This design was run with modified .lib files in place of the original ASAP7 PDK's. Gate delays, capacitances and power were changed (see the excerpt below), so these are not the results of the original ASAP7. The PDK's .lef, .gds and wire RC files are unchanged.

==> config.mk <==
export PLATFORM = asap7
export DESIGN_NAME = uart_tx_fifo_flat
export DESIGN_NICKNAME = d
export VERILOG_FILES = /design/src/rtl/uart_tx_fifo_if.sv /design/src/rtl/uart_tx_fifo.sv /design/src/flat_wrapper.sv
export SDC_FILE = /design/constraint.sdc
export NUM_CORES = 1
export LEC_CHECK = 0
export ABC_AREA = 1
export BUFFER_PORTS_ARGS = -buffer_cell BUFx2_ASAP7_75t_R
export CAP_MARGIN = 20
export CELL_PAD_IN_SITES_DETAIL_PLACEMENT = 1
export CELL_PAD_IN_SITES_GLOBAL_PLACEMENT = 1
export CORE_MARGIN = 0.75
export CORE_UTILIZATION = 40
export CORNER = TC
export DETAILED_ROUTE_END_ITERATION = 12
export PLACE_DENSITY = 0.79
export SETUP_SLACK_MARGIN = 5.0
export SYNTH_ARGS = -nofsm -noshare
export SYNTH_HDL_FRONTEND = slang
export SYNTH_SLANG_ARGS = --single-unit
export TC_NLDM_LIB_FILES = /design/modified/asap7sc7p5t_AO_RVT_TT_nldm_211120.lib /design/modified/asap7sc7p5t_INVBUF_RVT_TT_nldm_220122.lib /design/modified/asap7sc7p5t_OA_RVT_TT_nldm_211120.lib /design/modified/asap7sc7p5t_SIMPLE_RVT_TT_nldm_211120.lib /design/modified/asap7sc7p5t_SEQ_RVT_TT_nldm_220123.lib
export TNS_END_PERCENT = 20
==> constraint.sdc <==
# times in ps, capacitances in fF
create_clock -name clk -period 270 [get_ports clk]
set_input_delay 40.5 -clock clk [delete_from_list [all_inputs] [get_ports clk]]
set_output_delay 40.5 -clock clk [all_outputs]
set_load 2 [all_outputs]
==> src/rtl/uart_tx_fifo_if.sv <==
// Write-side and status signals of uart_tx_fifo: the CPU store path pushes bytes
// and polls status, the slave side drives the TX line.
interface uart_tx_fifo_if #(
  parameter int DATA_BITS  = 8,
  parameter int FIFO_DEPTH = 16
);
  logic                          write_en;
  logic [DATA_BITS-1:0]          data;
  logic                          tx;
  logic                          uart_busy;
  logic                          fifo_full;
  logic [$clog2(FIFO_DEPTH):0]   fifo_count;
  logic                          overflow;

  modport master (
    output write_en, data,
    input  tx, uart_busy, fifo_full, fifo_count, overflow
  );

  modport slave (
    input  write_en, data,
    output tx, uart_busy, fifo_full, fifo_count, overflow
  );
endinterface

==> src/rtl/uart_tx_fifo.sv <==
// UART transmitter with a write FIFO, configurable data width, optional parity
// and 1 or 2 stop bits; every output is registered.
module uart_tx_fifo #(
  parameter int CLK_FREQ   = 100_000_000,
  parameter int BAUD       = 115200,
  parameter int DATA_BITS  = 8,
  parameter int PARITY     = 0,
  parameter int STOP_BITS  = 1,
  parameter int FIFO_DEPTH = 16
) (
  input logic           clk,
  input logic           rst,
  uart_tx_fifo_if.slave bus
);
  localparam int BAUD_DIV = CLK_FREQ / BAUD;
  localparam int AW       = $clog2(FIFO_DEPTH);
  localparam int CW       = AW + 1;
  localparam int BW       = $clog2(BAUD_DIV);
  localparam int IW       = $clog2(DATA_BITS);

  localparam logic [BW-1:0] BAUD_LAST  = BW'(BAUD_DIV - 1);
  localparam logic [IW-1:0] BIT_LAST   = IW'(DATA_BITS - 1);
  localparam logic [CW-1:0] DEPTH_C    = CW'(FIFO_DEPTH);
  localparam logic          HAS_PARITY = (PARITY != 0);
  localparam logic          ODD_PARITY = (PARITY == 2);
  localparam logic          STOP_LAST  = (STOP_BITS == 2);

  typedef enum logic [2:0] {S_IDLE, S_START, S_DATA, S_PARITY, S_STOP} state_t;

  logic [DATA_BITS-1:0] mem [FIFO_DEPTH];
  logic [AW-1:0]        wr_ptr, rd_ptr;
  logic [CW-1:0]        count, count_next;

  state_t               state;
  logic [BW-1:0]        baud_cnt;
  logic [IW-1:0]        bit_idx;
  logic                 stop_idx;
  logic [DATA_BITS-1:0] shift;
  logic                 par_bit;

  logic                 tx_q, busy_q, full_q, ovf_q;
  logic                 push, pop, baud_end, frame_done;

  // NOTE: every signal gets a default before any branch so no latch is inferred.
  always_comb begin
    push       = bus.write_en && (count != DEPTH_C);
    pop        = (state == S_IDLE) && (count != '0);
    baud_end   = (baud_cnt == BAUD_LAST);
    frame_done = (state == S_STOP) && baud_end && (stop_idx == STOP_LAST);
    count_next = count;
    if (push && !pop)      count_next = count + CW'(1);
    else if (!push && pop) count_next = count - CW'(1);
  end

  // NOTE: the storage array has no reset; pointers and count alone say what is valid.
  always_ff @(posedge clk) begin
    if (push) mem[wr_ptr] <= bus.data;
  end

  // Full is judged on the pre-edge count, so a write at full is dropped even when
  // the engine pops at the same edge.
  always_ff @(posedge clk) begin
    if (rst) begin
      wr_ptr <= '0;
      rd_ptr <= '0;
      count  <= '0;
      full_q <= 1'b0;
      ovf_q  <= 1'b0;
      busy_q <= 1'b0;
    end else begin
      if (push) wr_ptr <= wr_ptr + AW'(1);
      if (pop)  rd_ptr <= rd_ptr + AW'(1);
      count  <= count_next;
      full_q <= (count_next == DEPTH_C);
      ovf_q  <= bus.write_en && !push;
      busy_q <= pop || ((state != S_IDLE) && !frame_done) || (count_next != '0);
    end
  end

  // NOTE: sequential state uses non-blocking assignments so every register sees
  // pre-edge values, whatever order the statements appear in.
  always_ff @(posedge clk) begin
    if (rst) begin
      state    <= S_IDLE;
      baud_cnt <= '0;
      bit_idx  <= '0;
      stop_idx <= 1'b0;
      shift    <= '0;
      par_bit  <= 1'b0;
      tx_q     <= 1'b1;
    end else begin
      baud_cnt <= baud_end ? '0 : baud_cnt + BW'(1);
      unique case (state)
        S_IDLE: begin
          baud_cnt <= '0;
          tx_q     <= 1'b1;
          if (pop) begin
            shift   <= mem[rd_ptr];
            par_bit <= (^mem[rd_ptr]) ^ ODD_PARITY;
            tx_q    <= 1'b0;
            state   <= S_START;
          end
        end
        S_START: begin
          if (baud_end) begin
            bit_idx <= '0;
            tx_q    <= shift[0];
            state   <= S_DATA;
          end
        end
        S_DATA: begin
          if (baud_end) begin
            if (bit_idx == BIT_LAST) begin
              stop_idx <= 1'b0;
              if (HAS_PARITY) begin
                tx_q  <= par_bit;
                state <= S_PARITY;
              end else begin
                tx_q  <= 1'b1;
                state <= S_STOP;
              end
            end else begin
              bit_idx <= bit_idx + IW'(1);
              shift   <= shift >> 1;
              tx_q    <= shift[1];
            end
          end
        end
        S_PARITY: begin
          if (baud_end) begin
            stop_idx <= 1'b0;
            tx_q     <= 1'b1;
            state    <= S_STOP;
          end
        end
        S_STOP: begin
          tx_q <= 1'b1;
          if (baud_end) begin
            if (stop_idx == STOP_LAST) state <= S_IDLE;
            else                       stop_idx <= 1'b1;
          end
        end
        default: state <= S_IDLE;
      endcase
    end
  end

  assign bus.tx         = tx_q;
  assign bus.uart_busy  = busy_q;
  assign bus.fifo_full  = full_q;
  assign bus.fifo_count = count;
  assign bus.overflow   = ovf_q;
endmodule

==> src/flat_wrapper.sv <==
// flat-port wrapper written by rule: the top's interface ports become plain ports
module uart_tx_fifo_flat 
#(
  parameter int CLK_FREQ   = 100_000_000,
  parameter int BAUD       = 115200,
  parameter int DATA_BITS  = 8,
  parameter int PARITY     = 0,
  parameter int STOP_BITS  = 1,
  parameter int FIFO_DEPTH = 16
)
  (clk, rst, bus_write_en, bus_data, bus_tx, bus_uart_busy, bus_fifo_full, bus_fifo_count, bus_overflow);
  uart_tx_fifo_if #(.DATA_BITS(DATA_BITS), .FIFO_DEPTH(FIFO_DEPTH)) bus_i ();
  input logic clk;
  input logic rst;
  input wire logic [$bits(bus_i.write_en)-1:0] bus_write_en;
  input wire logic [$bits(bus_i.data)-1:0] bus_data;
  output wire logic [$bits(bus_i.tx)-1:0] bus_tx;
  output wire logic [$bits(bus_i.uart_busy)-1:0] bus_uart_busy;
  output wire logic [$bits(bus_i.fifo_full)-1:0] bus_fifo_full;
  output wire logic [$bits(bus_i.fifo_count)-1:0] bus_fifo_count;
  output wire logic [$bits(bus_i.overflow)-1:0] bus_overflow;
  assign bus_i.write_en = bus_write_en;
  assign bus_i.data = bus_data;
  assign bus_tx = bus_i.tx;
  assign bus_uart_busy = bus_i.uart_busy;
  assign bus_fifo_full = bus_i.fifo_full;
  assign bus_fifo_count = bus_i.fifo_count;
  assign bus_overflow = bus_i.overflow;
  uart_tx_fifo #(.CLK_FREQ(CLK_FREQ), .BAUD(BAUD), .DATA_BITS(DATA_BITS), .PARITY(PARITY), .STOP_BITS(STOP_BITS), .FIFO_DEPTH(FIFO_DEPTH)) u_core (.clk(clk), .rst(rst), .bus(bus_i));
endmodule
==> asap7_excerpts/config.mk <==
# Some lines of asap7/config.mk
# A value set with ?= is a default, which the design's own settings replace.
export DONT_USE_CELLS          = *x1p*_ASAP7* *xp*_ASAP7*
export DONT_USE_CELLS          += SDF* ICG*
export MIN_ROUTING_LAYER       ?= M2
export MIN_CLK_ROUTING_LAYER   ?= M4
export MAX_ROUTING_LAYER       ?= M7
==> asap7_excerpts/tech.lef <==
# Some lines of asap7/lef/asap7_tech_1x_201209.lef
LAYER M2
  TYPE ROUTING ;
  DIRECTION HORIZONTAL ;
  WIDTH 0.018 ;
  PITCH 0.045 0.036 ;
END M2
LAYER M3
  TYPE ROUTING ;
  DIRECTION VERTICAL ;
  PITCH 0.036 ;
  WIDTH 0.018 ;
END M3
LAYER M4
  TYPE ROUTING ;
  DIRECTION HORIZONTAL ;
  PITCH 0.048 ;
  WIDTH 0.024 ;
END M4
LAYER M5
  TYPE ROUTING ;
  DIRECTION VERTICAL ;
  PITCH 0.048 ;
  WIDTH 0.024 ;
END M5
LAYER M6
  TYPE ROUTING ;
  DIRECTION HORIZONTAL ;
  PITCH 0.064 ;
  WIDTH 0.032 ;
END M6
LAYER M7
  TYPE ROUTING ;
  DIRECTION VERTICAL ;
  PITCH 0.064 ;
  WIDTH 0.032 ;
  TYPE ROUTING ;
  DIRECTION VERTICAL ;
END M7
# Some lines of asap7/lef/asap7sc7p5t_28_R_1x_220121a.lef
SITE asap7sc7p5t
  CLASS CORE ;
  SIZE 0.054 BY 0.270 ;
END asap7sc7p5t
==> asap7_excerpts/setRC.tcl <==
# Some lines of asap7/setRC.tcl
# kohm/um and fF/um, for estimates until the routed wires are extracted.
set_layer_rc -layer M2 -resistance 4.62311E-02 -capacitance 1.84542E-01
set_layer_rc -layer M3 -resistance 3.63251E-02 -capacitance 1.53955E-01
set_layer_rc -layer M4 -resistance 2.03083E-02 -capacitance 1.89434E-01
set_layer_rc -layer M5 -resistance 1.93005E-02 -capacitance 1.71593E-01
set_layer_rc -layer M6 -resistance 1.18619E-02 -capacitance 1.76146E-01
set_layer_rc -layer M7 -resistance 1.25311E-02 -capacitance 1.47030E-01
set_wire_rc -signal -resistance 3.23151E-02 -capacitance 1.73323E-01
set_wire_rc -clock -resistance 5.13971E-02 -capacitance 1.44549E-01
==> asap7_excerpts/modified/cells.lib <==
/* modified .lib: these are not the original PDK's values */
/* Excerpt of the modified library that the flow read. It holds, for a selection of cell families,
   the type with the most instances after synthesis of the first run. It also covers part of the
   worst setup path after layout of the first run. Delay tables are given for some arcs of that
   path, cut to the rows and columns near its slews and loads. Where several tables fit an arc's
   edges, the slowest sets its delay; tables that set no delay on this path are left out. Further
   tables are examples, with their first few index points only. Units and nominal conditions, the
   same in each file, are given once. Other cells, attributes and tables are omitted. */
/* /design/modified/asap7sc7p5t_AO_RVT_TT_nldm_211120.lib (modified) */
library (asap7sc7p5t_AO_RVT_TT_nldm_211120) {
  delay_model : table_lookup;
  capacitive_load_unit (1,ff);
  leakage_power_unit : "1pW";
  time_unit : "1ps";
  voltage_unit : "1V";
  nom_voltage : 0.7;
  lu_table_template (delay_template_7x7_x1) {
    variable_1 : input_net_transition;
    variable_2 : total_output_net_capacitance;
  }
  power_lut_template (power_template_7x7_x1) {
    variable_1 : input_transition_time;
    variable_2 : total_output_net_capacitance;
  }
  cell (AO21x1_ASAP7_75t_R) {
    area : 0.08748;
    leakage_power () {
      value : 123.76;
    }
    pin (Y) {
      direction : output;
      function : "(A1 * A2) + (B)";
      timing () {
        related_pin : "B";
        timing_sense : positive_unate;
        timing_type : combinational;
        when : "(!A1 * A2)";
        cell_fall (delay_template_7x7_x1) {
          index_1 ("5, 10, 20, 40");
          index_2 ("0.72, 1.44");
          values ( \
            "21.4343, 24.577", \
            "22.7202, 25.8632", \
            "25.3559, 28.4781", \
            "29.81, 33.0374" \
          );
        }
      }
      internal_power () {
        related_pin : "B";
        when : "(!A1 * !A2)";
        rise_power (power_template_7x7_x1) {
          index_1 ("5, 10");
          index_2 ("0.72, 1.44, 2.88");
          values ( \
            "0.142512, 0.148228, 0.152907", \
            "0.136646, 0.142039, 0.146891" \
          );
        }
      }
    }
    pin (A1) {
      direction : input;
      capacitance : 0.43926;
    }
    pin (A2) {
      direction : input;
      capacitance : 0.450316;
    }
    pin (B) {
      direction : input;
      capacitance : 0.450882;
    }
  }
}
/* /design/modified/asap7sc7p5t_INVBUF_RVT_TT_nldm_220122.lib (modified) */
library (asap7sc7p5t_INVBUF_RVT_TT_nldm_211120) {
  lu_table_template (delay_template_7x7_x1) {
    variable_1 : input_net_transition;
    variable_2 : total_output_net_capacitance;
  }
  cell (BUFx2_ASAP7_75t_R) {
    area : 0.0729;
    leakage_power () {
      value : 122.783;
    }
    pin (Y) {
      direction : output;
      function : "A";
    }
    pin (A) {
      direction : input;
      capacitance : 0.454137;
    }
  }
  cell (BUFx3_ASAP7_75t_R) {
    area : 0.08748;
    pin (Y) {
      direction : output;
      function : "A";
      timing () {
        related_pin : "A";
        timing_sense : positive_unate;
        timing_type : combinational;
        cell_rise (delay_template_7x7_x1) {
          index_1 ("10, 20");
          index_2 ("5.76, 11.52, 23.04");
          values ( \
            "18.7402, 24.9692, 37.1048", \
            "21.2992, 27.4613, 39.6014" \
          );
        }
      }
    }
    pin (A) {
      direction : input;
      capacitance : 0.535152;
    }
  }
  cell (INVx1_ASAP7_75t_R) {
    area : 0.04374;
    leakage_power () {
      value : 43.9966;
    }
    pin (Y) {
      direction : output;
      function : "!A";
      timing () {
        related_pin : "A";
        timing_sense : negative_unate;
        timing_type : combinational;
        cell_rise (delay_template_7x7_x1) {
          index_1 ("5, 10");
          index_2 ("0.72, 1.44, 2.88");
          values ( \
            "5.04222, 7.18411, 11.3701", \
            "6.35053, 8.47961, 12.6384" \
          );
        }
      }
    }
    pin (A) {
      direction : input;
      capacitance : 0.483544;
    }
  }
}
/* /design/modified/asap7sc7p5t_OA_RVT_TT_nldm_211120.lib (modified) */
library (asap7sc7p5t_OA_RVT_TT_nldm_211120) {
  lu_table_template (delay_template_7x7_x1) {
    variable_1 : input_net_transition;
    variable_2 : total_output_net_capacitance;
  }
  cell (OAI21x1_ASAP7_75t_R) {
    area : 0.11664;
    leakage_power () {
      value : 93.857;
    }
    pin (Y) {
      direction : output;
      function : "(!A1 * !A2) + (!B)";
      timing () {
        related_pin : "A1";
        timing_sense : negative_unate;
        timing_type : combinational;
        cell_rise (delay_template_7x7_x1) {
          index_1 ("5, 10, 20");
          index_2 ("0.72, 1.44");
          values ( \
            "10.2283, 13.0496", \
            "11.7301, 14.5797", \
            "14.8452, 17.8428" \
          );
        }
      }
    }
    pin (A1) {
      direction : input;
      capacitance : 0.789804;
    }
    pin (A2) {
      direction : input;
      capacitance : 0.676273;
    }
    pin (B) {
      direction : input;
      capacitance : 0.88799;
    }
  }
}
/* /design/modified/asap7sc7p5t_SIMPLE_RVT_TT_nldm_211120.lib (modified) */
library (asap7sc7p5t_SIMPLE_RVT_TT_nldm_211120) {
  lu_table_template (delay_template_7x7_x1) {
    variable_1 : input_net_transition;
    variable_2 : total_output_net_capacitance;
  }
  power_lut_template (power_template_7x7_x1) {
    variable_1 : input_transition_time;
    variable_2 : total_output_net_capacitance;
  }
  cell (AND3x1_ASAP7_75t_R) {
    area : 0.08748;
    leakage_power () {
      value : 73.5548;
    }
    pin (Y) {
      direction : output;
      function : "(A * B * C)";
      timing () {
        related_pin : "A";
        timing_sense : positive_unate;
        timing_type : combinational;
        cell_rise (delay_template_7x7_x1) {
          index_1 ("40, 80");
          index_2 ("11.52, 23.04");
          values ( \
            "46.3583, 74.0869", \
            "50.7429, 78.4936" \
          );
        }
      }
    }
    pin (A) {
      direction : input;
      capacitance : 0.518984;
    }
    pin (B) {
      direction : input;
      capacitance : 0.486653;
    }
    pin (C) {
      direction : input;
      capacitance : 0.486015;
    }
  }
  cell (NAND2x1_ASAP7_75t_R) {
    area : 0.08748;
    leakage_power () {
      value : 57.4784;
    }
    pin (Y) {
      direction : output;
      function : "(!A) + (!B)";
      timing () {
        related_pin : "A";
        timing_sense : negative_unate;
        timing_type : combinational;
        cell_rise (delay_template_7x7_x1) {
          index_1 ("5, 10");
          index_2 ("0.72, 1.44, 2.88");
          values ( \
            "9.96202, 12.8076, 18.3579", \
            "11.6088, 14.5478, 20.0796" \
          );
        }
      }
    }
    pin (A) {
      direction : input;
      capacitance : 0.950576;
    }
    pin (B) {
      direction : input;
      capacitance : 0.950718;
    }
  }
  cell (NOR2x1_ASAP7_75t_R) {
    area : 0.08748;
    leakage_power () {
      value : 54.1614;
    }
    pin (Y) {
      direction : output;
      function : "(!A * !B)";
      timing () {
        related_pin : "B";
        timing_sense : negative_unate;
        timing_type : combinational;
        cell_fall (delay_template_7x7_x1) {
          index_1 ("80, 160, 320");
          index_2 ("0.72, 1.44, 2.88");
          values ( \
            "17.5639, 22.5856, 30.5408", \
            "23.4684, 30.3207, 41.1438", \
            "31.6382, 40.9633, 55.4062" \
          );
        }
      }
      internal_power () {
        related_pin : "B";
        rise_power (power_template_7x7_x1) {
          index_1 ("5, 10");
          index_2 ("0.72, 1.44");
          values ( \
            "0.260012, 0.265108", \
            "0.251769, 0.25961" \
          );
        }
      }
    }
    pin (A) {
      direction : input;
      capacitance : 1.01137;
    }
    pin (B) {
      direction : input;
      capacitance : 1.02735;
    }
  }
  cell (OR3x1_ASAP7_75t_R) {
    area : 0.08748;
    leakage_power () {
      value : 55.3204;
    }
    pin (Y) {
      direction : output;
      function : "(A) + (B) + (C)";
      timing () {
        related_pin : "A";
        timing_sense : positive_unate;
        timing_type : combinational;
        cell_rise (delay_template_7x7_x1) {
          index_1 ("5, 10, 20");
          index_2 ("0.72, 1.44, 2.88");
          values ( \
            "12.9056, 15.874, 21.5153", \
            "14.531, 17.4939, 23.144", \
            "17.3197, 20.2898, 25.9461" \
          );
        }
      }
    }
    pin (A) {
      direction : input;
      capacitance : 0.508698;
    }
    pin (B) {
      direction : input;
      capacitance : 0.475633;
    }
    pin (C) {
      direction : input;
      capacitance : 0.475879;
    }
  }
  cell (XOR2x2_ASAP7_75t_R) {
    area : 0.16038;
    leakage_power () {
      value : 143.577;
    }
    pin (Y) {
      direction : output;
      function : "(A * !B) + (!A * B)";
      timing () {
        related_pin : "A";
        timing_sense : positive_unate;
        timing_type : combinational;
        when : "!B";
        cell_rise (delay_template_7x7_x1) {
          index_1 ("5, 10");
          index_2 ("1.44, 2.88");
          values ( \
            "16.5741, 19.385", \
            "17.442, 20.251" \
          );
        }
      }
    }
    pin (A) {
      direction : input;
      capacitance : 0.709044;
    }
    pin (B) {
      direction : input;
      capacitance : 0.748464;
    }
  }
}
/* /design/modified/asap7sc7p5t_SEQ_RVT_TT_nldm_220123.lib (modified) */
library (asap7sc7p5t_SEQ_RVT_TT_nldm_220123) {
  lu_table_template (delay_template_7x7) {
    variable_1 : input_net_transition;
    variable_2 : total_output_net_capacitance;
  }
  power_lut_template (passive_power_template_7x1) {
    variable_1 : input_transition_time;
  }
  cell (DFFHQNx1_ASAP7_75t_R) {
    area : 0.2916;
    leakage_power () {
      value : 179.195;
    }
    pin (QN) {
      direction : output;
      function : "IQN";
      timing () {
        related_pin : "CLK";
        timing_sense : non_unate;
        timing_type : rising_edge;
        cell_fall (delay_template_7x7) {
          index_1 ("5, 10, 20, 40");
          index_2 ("2.88, 5.76, 11.52");
          values ( \
            "53.0504, 64.2341, 82.8025", \
            "54.6148, 65.7988, 84.3627", \
            "57.5589, 68.7457, 87.316", \
            "62.6239, 73.8126, 92.3967" \
          );
        }
      }
    }
    pin (CLK) {
      direction : input;
      capacitance : 0.379789;
      internal_power () {
        when : "(!D * !QN)";
        fall_power (passive_power_template_7x1) {
          index_1 ("5, 10");
          values ( \
            "0.550884, 0.547589" \
          );
        }
      }
    }
    pin (D) {
      direction : input;
      capacitance : 0.447058;
    }
    ff (IQN,IQNN) {
      clocked_on : "CLK";
      next_state : "!D";
    }
  }
}
# results with the modified .lib
**Word-level counts from Yosys, hierarchy flattened**

Memories as Yosys holds them, arrays and structs flattened. A register that Yosys moved wholly into a read port is not among the register bits.
Index checks and enable logic that the tools add are counted.

- Bits in registers: 42
- Memory bits (writable): 128
- Bits of input ports: 11
- Output and inout port bits: 9
- Word-level logic and storage cells: 97
- Memories kept: 1

Memories:

| name | words | width | rd ports | clocked after Yosys merged registers in | wr ports | RTL line | source |
|---|---|---|---|---|---|---|---|
| u_core.mem | 16 | 8 | 1 | 1 | 1 | uart_tx_fifo.sv:30 | `logic [DATA_BITS-1:0] mem [FIFO_DEPTH];` |

- $add $sub $neg: 6
- Equal/unequal tests: 16
- Multiplexer cells: 34
- Bitwise gates (word level): 1
- Reduce and logical (&&, ||, !) cells: 27

Operators by type and width:

| kind | count |
|---|---|
| two-way mux 3 bit | 10 |
| two-way mux 8 bit | 3 |
| case mux 8 bit (2 select lines) | 1 |
| case mux 3 bit (5 select lines) | 1 |
| nonzero test 5 bit | 3 |
| two-way mux 1 bit | 12 |
| inequality test 2 x 1 -> 1 bit (second input constant) | 6 |
| AND reduction 4 bit | 3 |
| adder 10 x 1 -> 10 bit (second input constant) | 1 |
| == test 10 bit (second input constant) | 1 |
| two-way mux 5 bit | 2 |
| adder 4 x 1 -> 4 bit (second input constant) | 2 |
| logical AND 1 bit | 8 |
| two-way mux 4 bit | 2 |
| AND reduction 7 bit | 1 |
| == test 3 x 2 -> 1 bit (second input constant) | 2 |
| == test 3 bit (second input constant) | 2 |
| case mux 3 bit (2 select lines) | 1 |
| nonzero test 3 bit | 2 |
| adder 5 x 1 -> 5 bit (second input constant) | 1 |
| == test 5 bit (second input constant) | 1 |
| inequality test 5 bit (second input constant) | 1 |
| case mux 1 bit (5 select lines) | 1 |
| AND reduction 5 bit | 1 |
| 11 further kinds | 16 |

**Logic depth before layout (Yosys ltp)**

Gate-level depths: netlist of the first run.

- Depth after elaboration: 8
- Gate-level depth with buffers: 11
- Gate-level depth less buffers: 9

**Least setup slack after synthesis of the first run**

No wires, ideal clock.

- Path type: flip-flop to flip-flop
- Start: register u_core.count[0] (netlist: u_core.bus.fifo_count[0])
- End: register u_core.busy_q (netlist: u_core.bus.uart_busy)
- Setup time: 18.0 ps
- Arrival time: 202.4 ps
- Data required time: 252.0 ps
- Path slack: 49.6 ps
- Cell stages (with the launch flop): 11
- Path buffers: 1
- Clock period less this slack: 220.4 ps
- Cell sequence: DFFHQNx1 > AND2x4 > AND2x4 > AOI21x1 > BUFx6f > AND3x1 > NOR2x1 > AND2x2 > AND2x2 > AND3x1 > NOR2x1

- Word-level cells in the longest chain between the ends: 8
- Elaborated cells on any way between the ends: 15
- Classes of those cells: 2 x add/sub; 1 x eq/ne; 2 x mux; 10 x reduce/logical

Ends and longest elaborated chain:

| item | RTL line | source |
|---|---|---|
| start: declaration | uart_tx_fifo.sv:32 | `logic [CW-1:0] count, count_next;` |
| start signal: assignment | uart_tx_fifo.sv:73 | `count <= count_next;` |
| branches (longest 7 deep; another with subtractor 5 x 1 -> 5 bit) | n/a |  |
| logical OR 1 bit (*) | uart_tx_fifo.sv:76 | `busy_q <= pop \|\| ((state != S_IDLE) && !frame_done) \|\| (count_next != '0);` |
| end signal: assignment | uart_tx_fifo.sv:76 |  |
| end: declaration | uart_tx_fifo.sv:41 | `logic tx_q, busy_q, full_q, ovf_q;` |

Every way passes the cells marked *.
A chain may end at the register's enable or synchronous reset.

**Final worst setup path of the first run**

- Start: register u_core.count[0] (netlist: u_core.bus.fifo_count[0])
- End: memory u_core.mem[7][5]

- Word-level cells in the longest chain between the ends: 4

Ends and longest elaborated chain:

| item | RTL line | source |
|---|---|---|
| inequality test 5 bit | uart_tx_fifo.sv:46 | `push = bus.write_en && (count != DEPTH_C);` |
| logical AND 1 bit | uart_tx_fifo.sv:46 |  |
| two-way mux 1 bit | uart_tx_fifo.sv:57 | `if (push) mem[wr_ptr] <= bus.data;` |
| two-way mux 1 bit (implied by the code) | uart_tx_fifo.sv:57 |  |
| end: declaration | uart_tx_fifo.sv:30 |  |

Every way passes these cells.

**Cells and area after synthesis of the first run, for the excerpt's cell types**

Cells by type:

| library cell | count | area (um^2) |
|---|---|---|
| AO21x1 | 175 | 15.309 |
| DFFHQNx1 | 173 | 50.447 |
| NOR2x1 | 153 | 13.384 |
| INVx1 | 74 | 3.237 |
| AND3x1 | 62 | 5.424 |
| OAI21x1 | 57 | 6.648 |
| NAND2x1 | 47 | 4.112 |
| BUFx2 | 37 | 2.697 |
| BUFx3 | 11 | 0.962 |
| XOR2x2 | 7 | 1.123 |
| OR3x1 | 1 | 0.087 |
| types not in the excerpt (17) | 176 | 21.753 |
| total | 973 | 125.184 |

**Worst setup path after layout of the first run, arc by arc**

Loads are pin plus wire capacitance. Wire resistance can move a delay away from a plain table lookup.

- Path type: flip-flop to flip-flop
- Clock arrival at the launching flip-flop: 61.6 ps

Arcs:

| library cell | timing arc | edge in and out | wire delay to the input (ps) | input transition (ps) | fanout | load (fF) | cell delay (ps) | arrival at the output (ps) |
|---|---|---|---|---|---|---|---|---|
| DFFHQNx1 | CLK to QN | rise to fall | 0.0 | 11.6 | 5 | 4.54 | 61.3 | 122.9 |
| AND2x4 | A to Y | fall to fall | 0.2 | 43.1 | 5 | 4.63 | 20.7 | 143.8 |
| AND2x4 | A to Y | fall to fall | 0.2 | 8.5 | 4 | 2.54 | 12.2 | 156.2 |
| AOI21x1 | A2 to Y | fall to rise | 0.2 | 5.7 | 1 | 0.69 | 10.6 | 167.1 |
| BUFx3 | A to Y | rise to rise | 0.1 | 13.6 | 25 | 19.43 | 31.9 | 199.1 |
| AND3x1 | A to Y | rise to rise | 5.7 | 54.4 | 16 | 14.82 | 54.1 | 258.9 |
| NOR2x1 | B to Y | rise to fall | 4.1 | 87.9 | 1 | 0.57 | 17.0 | 280.0 |
| AO21x1 | B to Y | fall to fall | 0.0 | 18.1 | 1 | 0.56 | 24.1 | 304.2 |

- Arrival time: 304.2 ps
- Data required time: 325.6 ps
- Path slack: 21.4 ps

# results with the modified .lib
==> results of run 1 <==
## report_power, final
| group | total (mW) | switching [mW] | internal (mW) | leakage [nW] |
|---|---|---|---|---|
| logic | 1.32 | 0.609 | 0.710 | 55.2 |
| registers | 1.15 | 0.120 | 1.03 | 29.7 |
| clock network | 0.662 | 0.257 | 0.405 | 6.06 |
## flip-flops by register name (all words and copies together), names as in the netlist, 3 cells and up, named ones only
| signal | count |
|---|---|
| u_core.shift | 8 |
| u_core.bit_idx | 3 |
| u_core.rd_ptr | 4 |
| u_core.state | 3 |
| u_core.wr_ptr | 4 |
| u_core.bus.fifo_count | 5 |
| u_core.baud_cnt | 10 |
| u_core.mem | 128 |
## cells by family (layout without fill, tap and decap cells)
kind of cell | Yosys count | count (layout) | share of synthesized area
compound gates | 329 | 329 | 0.268
simple gates | 311 | 311 | 0.219
buf+inv | 150 | 142 | 0.0966
flops | 173 | 173 | 0.403
xor+xnor | 10 | 10 | 0.0130
## stage by stage
| stage | cell area [µm²] | util |
|---|---|---|
| floorplan | 125 | - |
| global placement | 123 | 0.397 |
| detailed placement | 123 | 0.397 |
| CTS | 128 | 0.413 |
| global route | 128 | 0.413 |
| finish | 128 | 0.413 |
## cell usage in the layout, fill, tap and decap left out, drive strengths merged
cell type,count
AOI211,1
AND5,2
OR3,1
AOI22,4
NAND2,47
AND4,5
AOI21,56
BUF,55
CKINVDC,1
AOI221,6
AND3,63
XOR2,9
INV,86
OAI21,57
OA211,1
OA21,7
AND2,40
XNOR2,1
NOR2,153
DFFHQN,173
AO21,197
## per-layer routing
metal  track usage  vias up  part of all wire
M7               0        -                 0
M6               0        0                 0
M5          0.0185        0             0.013
M4          0.0170       33             0.055
M3           0.162      271              0.48
M2           0.201     4417              0.45
M1               -     3162                 -
## final timing paths
check | from | to | slack [ps] | cells after the start
worst max-delay path | u_core.bus.fifo_count[0]$_SDFF_PP0_ | u_core.mem[7][5]$_DFFE_PP_ | 21 | 7
worst min-delay path | rst | u_core.wr_ptr[3]$_SDFFE_PP0P_ | 14 | 3
worst max register to register | u_core.bus.fifo_count[0]$_SDFF_PP0_ | u_core.mem[7][5]$_DFFE_PP_ | 21 | 7
worst min register to register | u_core.bit_idx[2]$_SDFFE_PP0P_ | u_core.bit_idx[2]$_SDFFE_PP0P_ | 52 | 3
## worst max-delay path, cell delays in order (launching register included)
cell and delay (ps):
DFFHQNx1 61, AND2x4 21, AND2x4 12, AOI21x1 11
BUFx3 32, AND3x1 54, NOR2x1 17, AO21x1 24
## area by class of cell
class                   count  share of cell area
well taps                 130              0.0296
inverters                  76              0.0262
flip-flops and latches    173               0.394
clock buffers              21              0.0296
clock inverters            11             0.00967
repair buffers             34              0.0222
multi-input cells         650               0.489
==> results.ini, run 1 <==
[outcome]
outcome=complete, no violations

[final_layout]
syn_to_final_growth_pct=2.35
fillerInstances=1871
final-instance-count-excl-fill=1095
layout-drive-gt1-share=0.153
layout.area.seq_um2=50.5
multi_input_area_um2=62.7
nets=963
diodes=0

[pwr]
power_mw=3.13
pwr_density_cell_nw_per_um2=24400
leakagePower_nw=91.0
ir_drop_mv=5.92

[clock_tree]
clk_path_buf_depth=2
clkSlewWorstSetupHoldPaths_ps=12
cts_resized=0
cts-root-buf=BUFx4
clk_latency_ps=64
cts_sinks=173
postCtsHoldBufs=1
cts_buffers=17
htree_levels=4
cts_tree=built
postCtsSetupRepairBufs=0

[routing]
dr.pass1.iters=4
wl_m4_um=132
wl_m3_mm=1.15
drc_errors=0
drt-initial-drc-count=126
post_drt_via_cell_ratio=7.20
avgRoutedWirePerCell_um=2.20
vias=7883
wirelength_mm=2.40
routedLengthm2_mm=1.09
drtAntennaViolNets=0

[sta]
finalMaxSlewViolations=0
fmax_mhz=4020
setup_violations=0
tns_ps=0
fin_crit_sh=0.921
hold_viol=0
tightest_slew_ps=105
period_needed_ps=249
finalWorstSetupSlack_ps=21.4
slew-limit-headroom=0.672
rsz0062_at_grt=false
skew_ps=5.45
hold_slack_ps=13.6

[place]
place_hpwl_mm=1.60
dp.cells=1061
port_buffers=19
gp_congestion=0.538
place_ws_ps=20.6

[synthesis]
synth_common_cells=AO21x1, DFFHQNx1, NOR2x1
syn_inst=973
synth_ff_type=DFFHQNx1
synth.distinct_cells=28
syn_area_per_cell_um2=0.129
synth_async_sr_flop_share=0
ys_seq_area_frac=0.403
synth.net_count=984
ys_seq_elements=173
yosysWarnings=1
synth_most_common_cell=AO21x1
yosys.area.top_type=DFFHQNx1
synthesis.area_um2=125
synth_area_leaders=DFFHQNx1, AO21x1, NOR2x1
synth_top_area_frac=0.403

[job]
max_cap_viol_count=0

[worst_setup_path]
critPathRequiredTime_ps=326
worst-setup-path-type=reg -> reg
crit_fanout=25
start_kind=register
endpoint_kind=register
arrival_ps=304

[worst_hold_path]
min_path_type=in -> reg

[floorplan]
dieHeight_um=19.2
row_count=65
initial_core_util=0.404
die_w_um=19.2
ios=20
dieArea_um2=368
core_um2=310

[global_routing]
grt_remaining_overflow=0
grt_max_degree=44
grt_use_total=0.0820
grt_pass1_wl_mm=3.80
grt_pass1_vias=7479

No activity file was read; power rests on OpenSTA's default activity.
==> inputs of run 2 (changes only) <==
--- a/config.mk
+++ b/config.mk
@@ -10,12 +10,12 @@
 export CAP_MARGIN = 20
 export CELL_PAD_IN_SITES_DETAIL_PLACEMENT = 1
 export CELL_PAD_IN_SITES_GLOBAL_PLACEMENT = 1
-export CORE_MARGIN = 0.75
+export CORE_MARGIN = 1.2
 export CORE_UTILIZATION = 40
 export CORNER = TC
 export DETAILED_ROUTE_END_ITERATION = 12
 export PLACE_DENSITY = 0.79
-export SETUP_SLACK_MARGIN = 5.0
+export SETUP_SLACK_MARGIN = 50.0
 export SYNTH_ARGS = -nofsm -noshare
 export SYNTH_HDL_FRONTEND = slang
 export SYNTH_SLANG_ARGS = --single-unit
# results with the modified .lib
==> results.ini, run 2 (synthesis gave the netlist of run 1 again) <==
[global_routing]
grt_util_m2=0.179  ; -0.0225
grt_use_total=0.0761  ; -0.00596
busiest_layer=M2
use_m4=0.0152  ; -0.00182
grt_pass1_wl_mm=3.96  ; +4.2%
grt_remaining_overflow=0  ; unchanged
use_m3=0.155  ; -0.00744
grt_max_degree=44  ; unchanged
grt_pass1_vias=7708  ; +3.1%

[sta]
hold_viol=0  ; unchanged
tightest_slew_ps=96.3  ; -8.71 ps
skew_ps=4.33  ; -1.12 ps
fin_crit_sh=0.811  ; -0.109
tns_ps=0  ; unchanged
fmax_mhz=4560  ; +13%
slew-limit-headroom=0.699  ; +0.0272
period_needed_ps=219  ; -29.5 ps
setup_violations=0  ; unchanged
finalMaxSlewViolations=0  ; unchanged
rsz0062_at_grt=true

[worst_hold_path]
min_path_type=in -> reg
holdPathStages=3  ; unchanged
worstHoldStart=rst

[worst_setup_path]
start_kind=register
slowest_stage=DFFHQNx2
endpoint_kind=register
worst-setup-path-type=reg -> reg
r2r_cells=7  ; unchanged
path_delay_family=compound AO/OA/AOI/OAI gates
cpMostUsedCell=AOI21x1
cp_cell_sequence=BUFx6f > AO21x1 > AOI21x1 > OAI21x1 > AOI21x1 > OAI21x1 > AOI21x1
arrival_ps=267  ; -37 ps
crit_fanout=42  ; +68%
worst-path-buf-inv=1  ; unchanged
critPathRequiredTime_ps=318  ; -8 ps
max_stage_delay_ps=56  ; -5 ps
cp_num_cells=7  ; unchanged

[floorplan]
core_um2=304  ; -1.8%
dieArea_um2=404  ; +9.6%
die_w_um=20.1  ; +4.7%
initial_core_util=0.412  ; +0.00757
ios=20  ; unchanged
row_count=64  ; -1.5%
dieHeight_um=20.1  ; +4.7%

[job]
max_cap_viol_count=0  ; unchanged

[outcome]
outcome=complete, no violations

[final_layout]
largest_register_ffs=128  ; unchanged
fin_util=0.436  ; +0.0228
layout-drive-gt1-share=0.194  ; +0.0401
nets=985  ; +2.3%
design_area_um2=133  ; +3.6%
mostFrequentLayoutCell=AO21x1
regMostFlops=u_core.mem
top_regs=u_core.mem x128, u_core.baud_cnt x10, u_core.shift x8
final_cell_mix=AO21x1, DFFHQNx1, NOR2x1
syn_to_final_growth_pct=6.02
final-instance-count-excl-fill=1115  ; +1.8%
diodes=0  ; unchanged

[clock_tree]
cts_sinks=173  ; unchanged
clkSlewWorstSetupHoldPaths_ps=14  ; +2 ps
cts_tree=built
cts_buffers=17  ; unchanged
htree_levels=4  ; unchanged
clk_path_buf_depth=2  ; unchanged
clk_latency_ps=63  ; about the same
cts-root-buf=BUFx4

[place]
placed_area_um2=123  ; about the same
dp.cells=1060  ; -0.094%
port_buffers=19  ; unchanged
place_hpwl_mm=1.63  ; +2.0%
gp_congestion=0.557  ; +3.6%

[pwr]
pwr_density_cell_nw_per_um2=24900  ; +1.9%
leakagePower_nw=95.6  ; +5.1%
ir_drop_mv=6.26  ; +5.7%

[routing]
drc_errors=0  ; unchanged
avgRoutedWirePerCell_um=2.28  ; +3.6%
drt-initial-drc-count=183  ; +45%
drtAntennaViolNets=0  ; unchanged
dr.pass1.iters=4  ; unchanged
vias=8139  ; +3.2%
wirelength_mm=2.54  ; +5.5%
post_drt_via_cell_ratio=7.30  ; +1.4%

[run 2: changes by cell type in the layout (fill, tap and decap cells not counted), moves of 3 or more]
cell       before  now
BUFx3          10   27
AND3x1         62   46
AND3x2          1   17
CKINVDCx8       0    4
INVx4           5    2
[run 2: path summary, 6_finish.rpt]
| check | end | slack (ps) |
|---|---|---|
| setup / recovery | u_core.shift[5]$_SDFFE_PP0P_ | 51 |
| hold / removal | u_core.wr_ptr[3]$_SDFFE_PP0P_ | 13 |
| setup reg to reg | u_core.shift[5]$_SDFFE_PP0P_ | 51 |
| hold reg to reg | u_core.bit_idx[2]$_SDFFE_PP0P_ | 53 |
[run 2: tightest hold or removal path, delay by kind of cell]
family	cells	cell delay (ps)
buf+inv	2	30
simple gates	1	15
[run 2: what timing repair did]
action | CTS | global route
endpoints found under the hold margin | 1 | 0
hold buffers | 2 | 0
endpoints found under the setup margin | 142 | 36
gates cloned | 0 | 3
gates resized for setup | 21 | 15
setup buffers | 7 | 11
pin swaps | 0 | 10
[run 2: power breakdown]
group / leakage [nW] / internal, mW / switching (mW)
registers: 29.7 / 1.03 / 0.111
clock network: 6.73 / 0.415 / 0.290
logic: 59.1 / 0.809 / 0.649
[run 2: final cells by class]
cell class | instances | area, µm²
fillers | 1865 | 171
multi-input cells | 650 | 63.1
flip-flops and latches | 173 | 50.5
repair buffers | 56 | 5.00
well taps | 128 | 3.73
clock buffers | 18 | 3.57
clock inverters | 14 | 3.44
inverters | 76 | 3.38
[run 2: per-stage QoR]
step                      worst slack (ps)  total power, mW  hold WS, ps
final                                 50.9             3.30         13.1
after global routing                  46.1             3.41         11.1
after CTS                             47.5             3.21         10.0
after detailed placement              23.8             2.48         53.0
after global placement                27.3             2.46         52.2
after floorplan                       50.7             2.38         39.2
[run 2: metal layers]
metal | wire length [µm] | share of wire
M6 | 0 | 0
M3 | 1250 | 0.49
M2 | 1060 | 0.42
M7 | 0 | 0
M5 | 53 | 0.021
M4 | 170 | 0.067
==> inputs of run 3 (changes only) <==
--- a/config.mk
+++ b/config.mk
@@ -5,7 +5,7 @@
 export SDC_FILE = /design/constraint.sdc
 export NUM_CORES = 1
 export LEC_CHECK = 0
-export ABC_AREA = 1
+export ABC_AREA = 0
 export BUFFER_PORTS_ARGS = -buffer_cell BUFx2_ASAP7_75t_R
 export CAP_MARGIN = 20
 export CELL_PAD_IN_SITES_DETAIL_PLACEMENT = 1
==> constraint.sdc (replaced) <==
# times in ps, capacitances in fF
create_clock -name clk -period 214 [get_ports clk]
set_input_delay 32.1 -clock clk [delete_from_list [all_inputs] [get_ports clk]]
set_output_delay 32.1 -clock clk [all_outputs]
set_load 2 [all_outputs]
# results with the modified .lib
==> results.ini, run 3 <==
[global_routing]
use_m4=0.0235  ; +0.00831
grt_pass1_wl_mm=4.18  ; +5.5%
busiest_layer=M2
grt_use_total=0.0843  ; +0.00821
grt_util_m2=0.199  ; +0.0202
grt_pass1_vias=8079  ; +4.8%
grt_max_degree=31  ; -30%
use_m3=0.171  ; +0.0162
grt_remaining_overflow=0  ; unchanged

[routing]
routedLengthm2_mm=1.14  ; +7.5%
dr.pass1.iters=4  ; unchanged
drtAntennaViolNets=0  ; unchanged
avgRoutedWirePerCell_um=2.40  ; +5.6%
vias=8705  ; +7.0%
drt-initial-drc-count=167  ; -8.7%
post_drt_via_cell_ratio=7.34  ; +0.55%
wirelength_mm=2.85  ; +12%
wl_m4_um=252  ; +48%
wl_m3_mm=1.42  ; +14%
drc_errors=0  ; unchanged

[floorplan]
die_w_um=19.8  ; -1.7%
core_um2=294  ; -3.4%
row_count=63  ; -1.6%
dieHeight_um=19.8  ; -1.7%
ios=20  ; unchanged
initial_core_util=0.410  ; -0.00160
dieArea_um2=390  ; -3.3%

[pwr]
p_seq_frac=0.344  ; about the same
leakagePower_nw=119  ; +24%
clkPwrFrac=0.241  ; +0.027
p_comb_frac=0.415  ; -0.027
pwr_density_cell_nw_per_um2=25600  ; +3.1%
p_sw_uw=999  ; -4.9%
ir_drop_mv=8.37  ; +34%
power_mw=3.71  ; +12%
p_int_mw=2.71  ; +20%
switching_share=0.269  ; -0.0490

[synthesis]
syn_inst=968  ; -0.51%
synthesis.area_um2=120  ; -3.8%
yosys.area.top_type=DFFHQNx1
synth.distinct_cells=35  ; +25%
synth_ff_type=DFFHQNx1
synth.net_count=979  ; -0.51%
synth_area_leaders=DFFHQNx1, AO21x1, NOR2x1
ys_seq_elements=173  ; unchanged
synth_async_sr_flop_share=0  ; unchanged
syn_area_per_cell_um2=0.124  ; -3.3%
synth_most_common_cell=DFFHQNx1
synth_top_area_frac=0.419  ; +0.0157
synth_common_cells=DFFHQNx1, AO21x1, NOR2x1
ys_seq_area_frac=0.419  ; +0.0157
yosysWarnings=1  ; unchanged

[sta]
hold_viol=0  ; unchanged
tns_ps=-818  ; -818 ps
rsz0062_at_grt=true
tightest_slew_ps=71.8  ; -24.4 ps
period_needed_ps=245  ; +26.0 ps
fin_crit_sh=1.15  ; +0.334
finalMaxSlewViolations=0  ; unchanged
slew-limit-headroom=0.775  ; +0.0764
setup_violations=86  ; +86
finalWorstSetupSlack_ps=-31.1  ; -82.0 ps
fmax_mhz=4080  ; -11%
skew_ps=8.18  ; +3.85 ps

[place]
place_hpwl_mm=1.82  ; +12%
gp_congestion=0.578  ; +3.8%
port_buffers=19  ; unchanged

[worst_setup_path]
endpoint_kind=register
crit_fanout=21  ; -50%
critPathRequiredTime_ps=272  ; -46 ps
r2r_cells=8  ; +1
r2r_setup_slack_ps=-31  ; -82 ps
arrival_ps=303  ; +36 ps
worst-setup-path-type=reg -> reg
rr_endpoint=u_core.shift[3]$_SDFFE_PP0P_
start_kind=register

[worst_hold_path]
worstHoldStart=bus_data[3]
min_path_type=in -> reg
min_to=u_core.mem[15][3]$_DFFE_PP_
holdPathStages=2  ; -1

[outcome]
violations=setup timing
outcome=complete, but fails checks

[clock_tree]
cts-root-buf=BUFx4
clk_latency_ps=66  ; +3 ps
clkSlewWorstSetupHoldPaths_ps=17  ; +3 ps
cts_buffers=17  ; unchanged
clk_path_buf_depth=2  ; unchanged
cts_sinks=173  ; unchanged
cts_tree=built
htree_levels=4  ; unchanged

[final_layout]
fillerInstances=1839  ; -1.4%
syn_to_final_growth_pct=20.1
layout-drive-gt1-share=0.373  ; +0.179
diodes=0  ; unchanged
regMostFlops=u_core.mem
nets=1058  ; +7.4%
final_cell_mix=DFFHQNx1, AO21x1, NOR2x1
largest_register_ffs=128  ; unchanged
top_regs=u_core.mem x128, u_core.baud_cnt x10, u_core.shift x8
mostFrequentLayoutCell=DFFHQNx1

[job]
max_cap_viol_count=0  ; unchanged

==> run 3: power groups by stage <==
stage	registers, mW	clock network (mW)	logic (mW)
after floorplan	1.28	0	1.07
after global placement	1.29	0	1.22
after detailed placement	1.29	0	1.23
after CTS	1.27	0.897	1.40
after global routing	1.28	0.925	1.59
final	1.28	0.895	1.54
==> run 3: critical path: stages (launching register included) <==
cell and delay [ps]:
DFFHQNx2 58, BUFx6f 18, BUFx12f 14, NAND2x1 9
OA211x2 36, OR3x1 27, OA21x2 19, OR3x1 27
AO32x1 30
==> run 3: cell families (layout without fill, tap and decap cells) <==
logic type,count (synthesis),after routing,share of synthesized area
xor+xnor,12,12,0.0160
flops,173,173,0.419
simple gates,346,347,0.259
buf+inv,188,279,0.0985
compound gates,249,249,0.208
==> run 3: worst max path at each step <==
| stage | endpoint | slack (ps) | cells after the start |
|---|---|---|---|
| 2_1_floorplan | u_core.baud_cnt[9]$_SDFF_PP0_ | -30 | 6 |
| 3_3_place_gp | u_core.shift[3]$_SDFFE_PP0P_ | -23 | 7 |
| 3_5_place_dp | u_core.shift[1]$_SDFFE_PP0P_ | -25 | 8 |
| 4_1_cts | u_core.shift[3]$_SDFFE_PP0P_ | -28 | 7 |
| 5_1_grt | u_core.shift[3]$_SDFFE_PP0P_ | -36 | 8 |
| 6_report | u_core.shift[3]$_SDFFE_PP0P_ | -31 | 8 |
==> run 3: metal layers <==
metal  vias to the layer above  share of wire
M1                        3359              -
M2                        4932           0.40
M3                         380           0.50
M4                          34          0.088
M5                           0          0.011
M6                           0              0
M7                           -              0
==> run 3: layout make-up <==
class                           count  area (µm²)  area share
Sequential cell                   173        50.5       0.349
Tap cell                          126        3.67      0.0254
Clock inverter                     13        2.67      0.0184
Multi-Input combinational cell    608        62.0       0.429
Inverter                           93        4.37      0.0302
Timing Repair inverter              1      0.0875    0.000605
Timing Repair Buffer              153        17.6       0.122
Clock buffer                       19        3.78      0.0261
==> run 3: per-stage QoR <==
| step | setup WS [ps] | hold WS [ps] | std cells | util | instance area (µm²) |
|---|---|---|---|---|---|
| 2_1_floorplan | -30.4 | 30.3 | 968 | - | 122 |
| 3_3_place_gp | -23.1 | 50.3 | 1111 | 0.434 | 128 |
| 3_5_place_dp | -25.0 | 51.3 | 1111 | 0.434 | 128 |
| 4_1_cts | -28.3 | 3.70 | 1165 | 0.473 | 139 |
| 5_1_grt | -36.0 | 2.81 | 1186 | 0.492 | 145 |
| 6_report | -31.1 | 3.62 | 1186 | 0.492 | 145 |
==> run 3: timing repair <==
item                       in CTS  in global routing
hold endpoints to repair        4                  0
hold buffers                    2                  0
resized for setup              65                 84
cloned                          5                  7
pin swaps                      54                 60
setup buffers                  15                 14
setup endpoints to repair     176                179
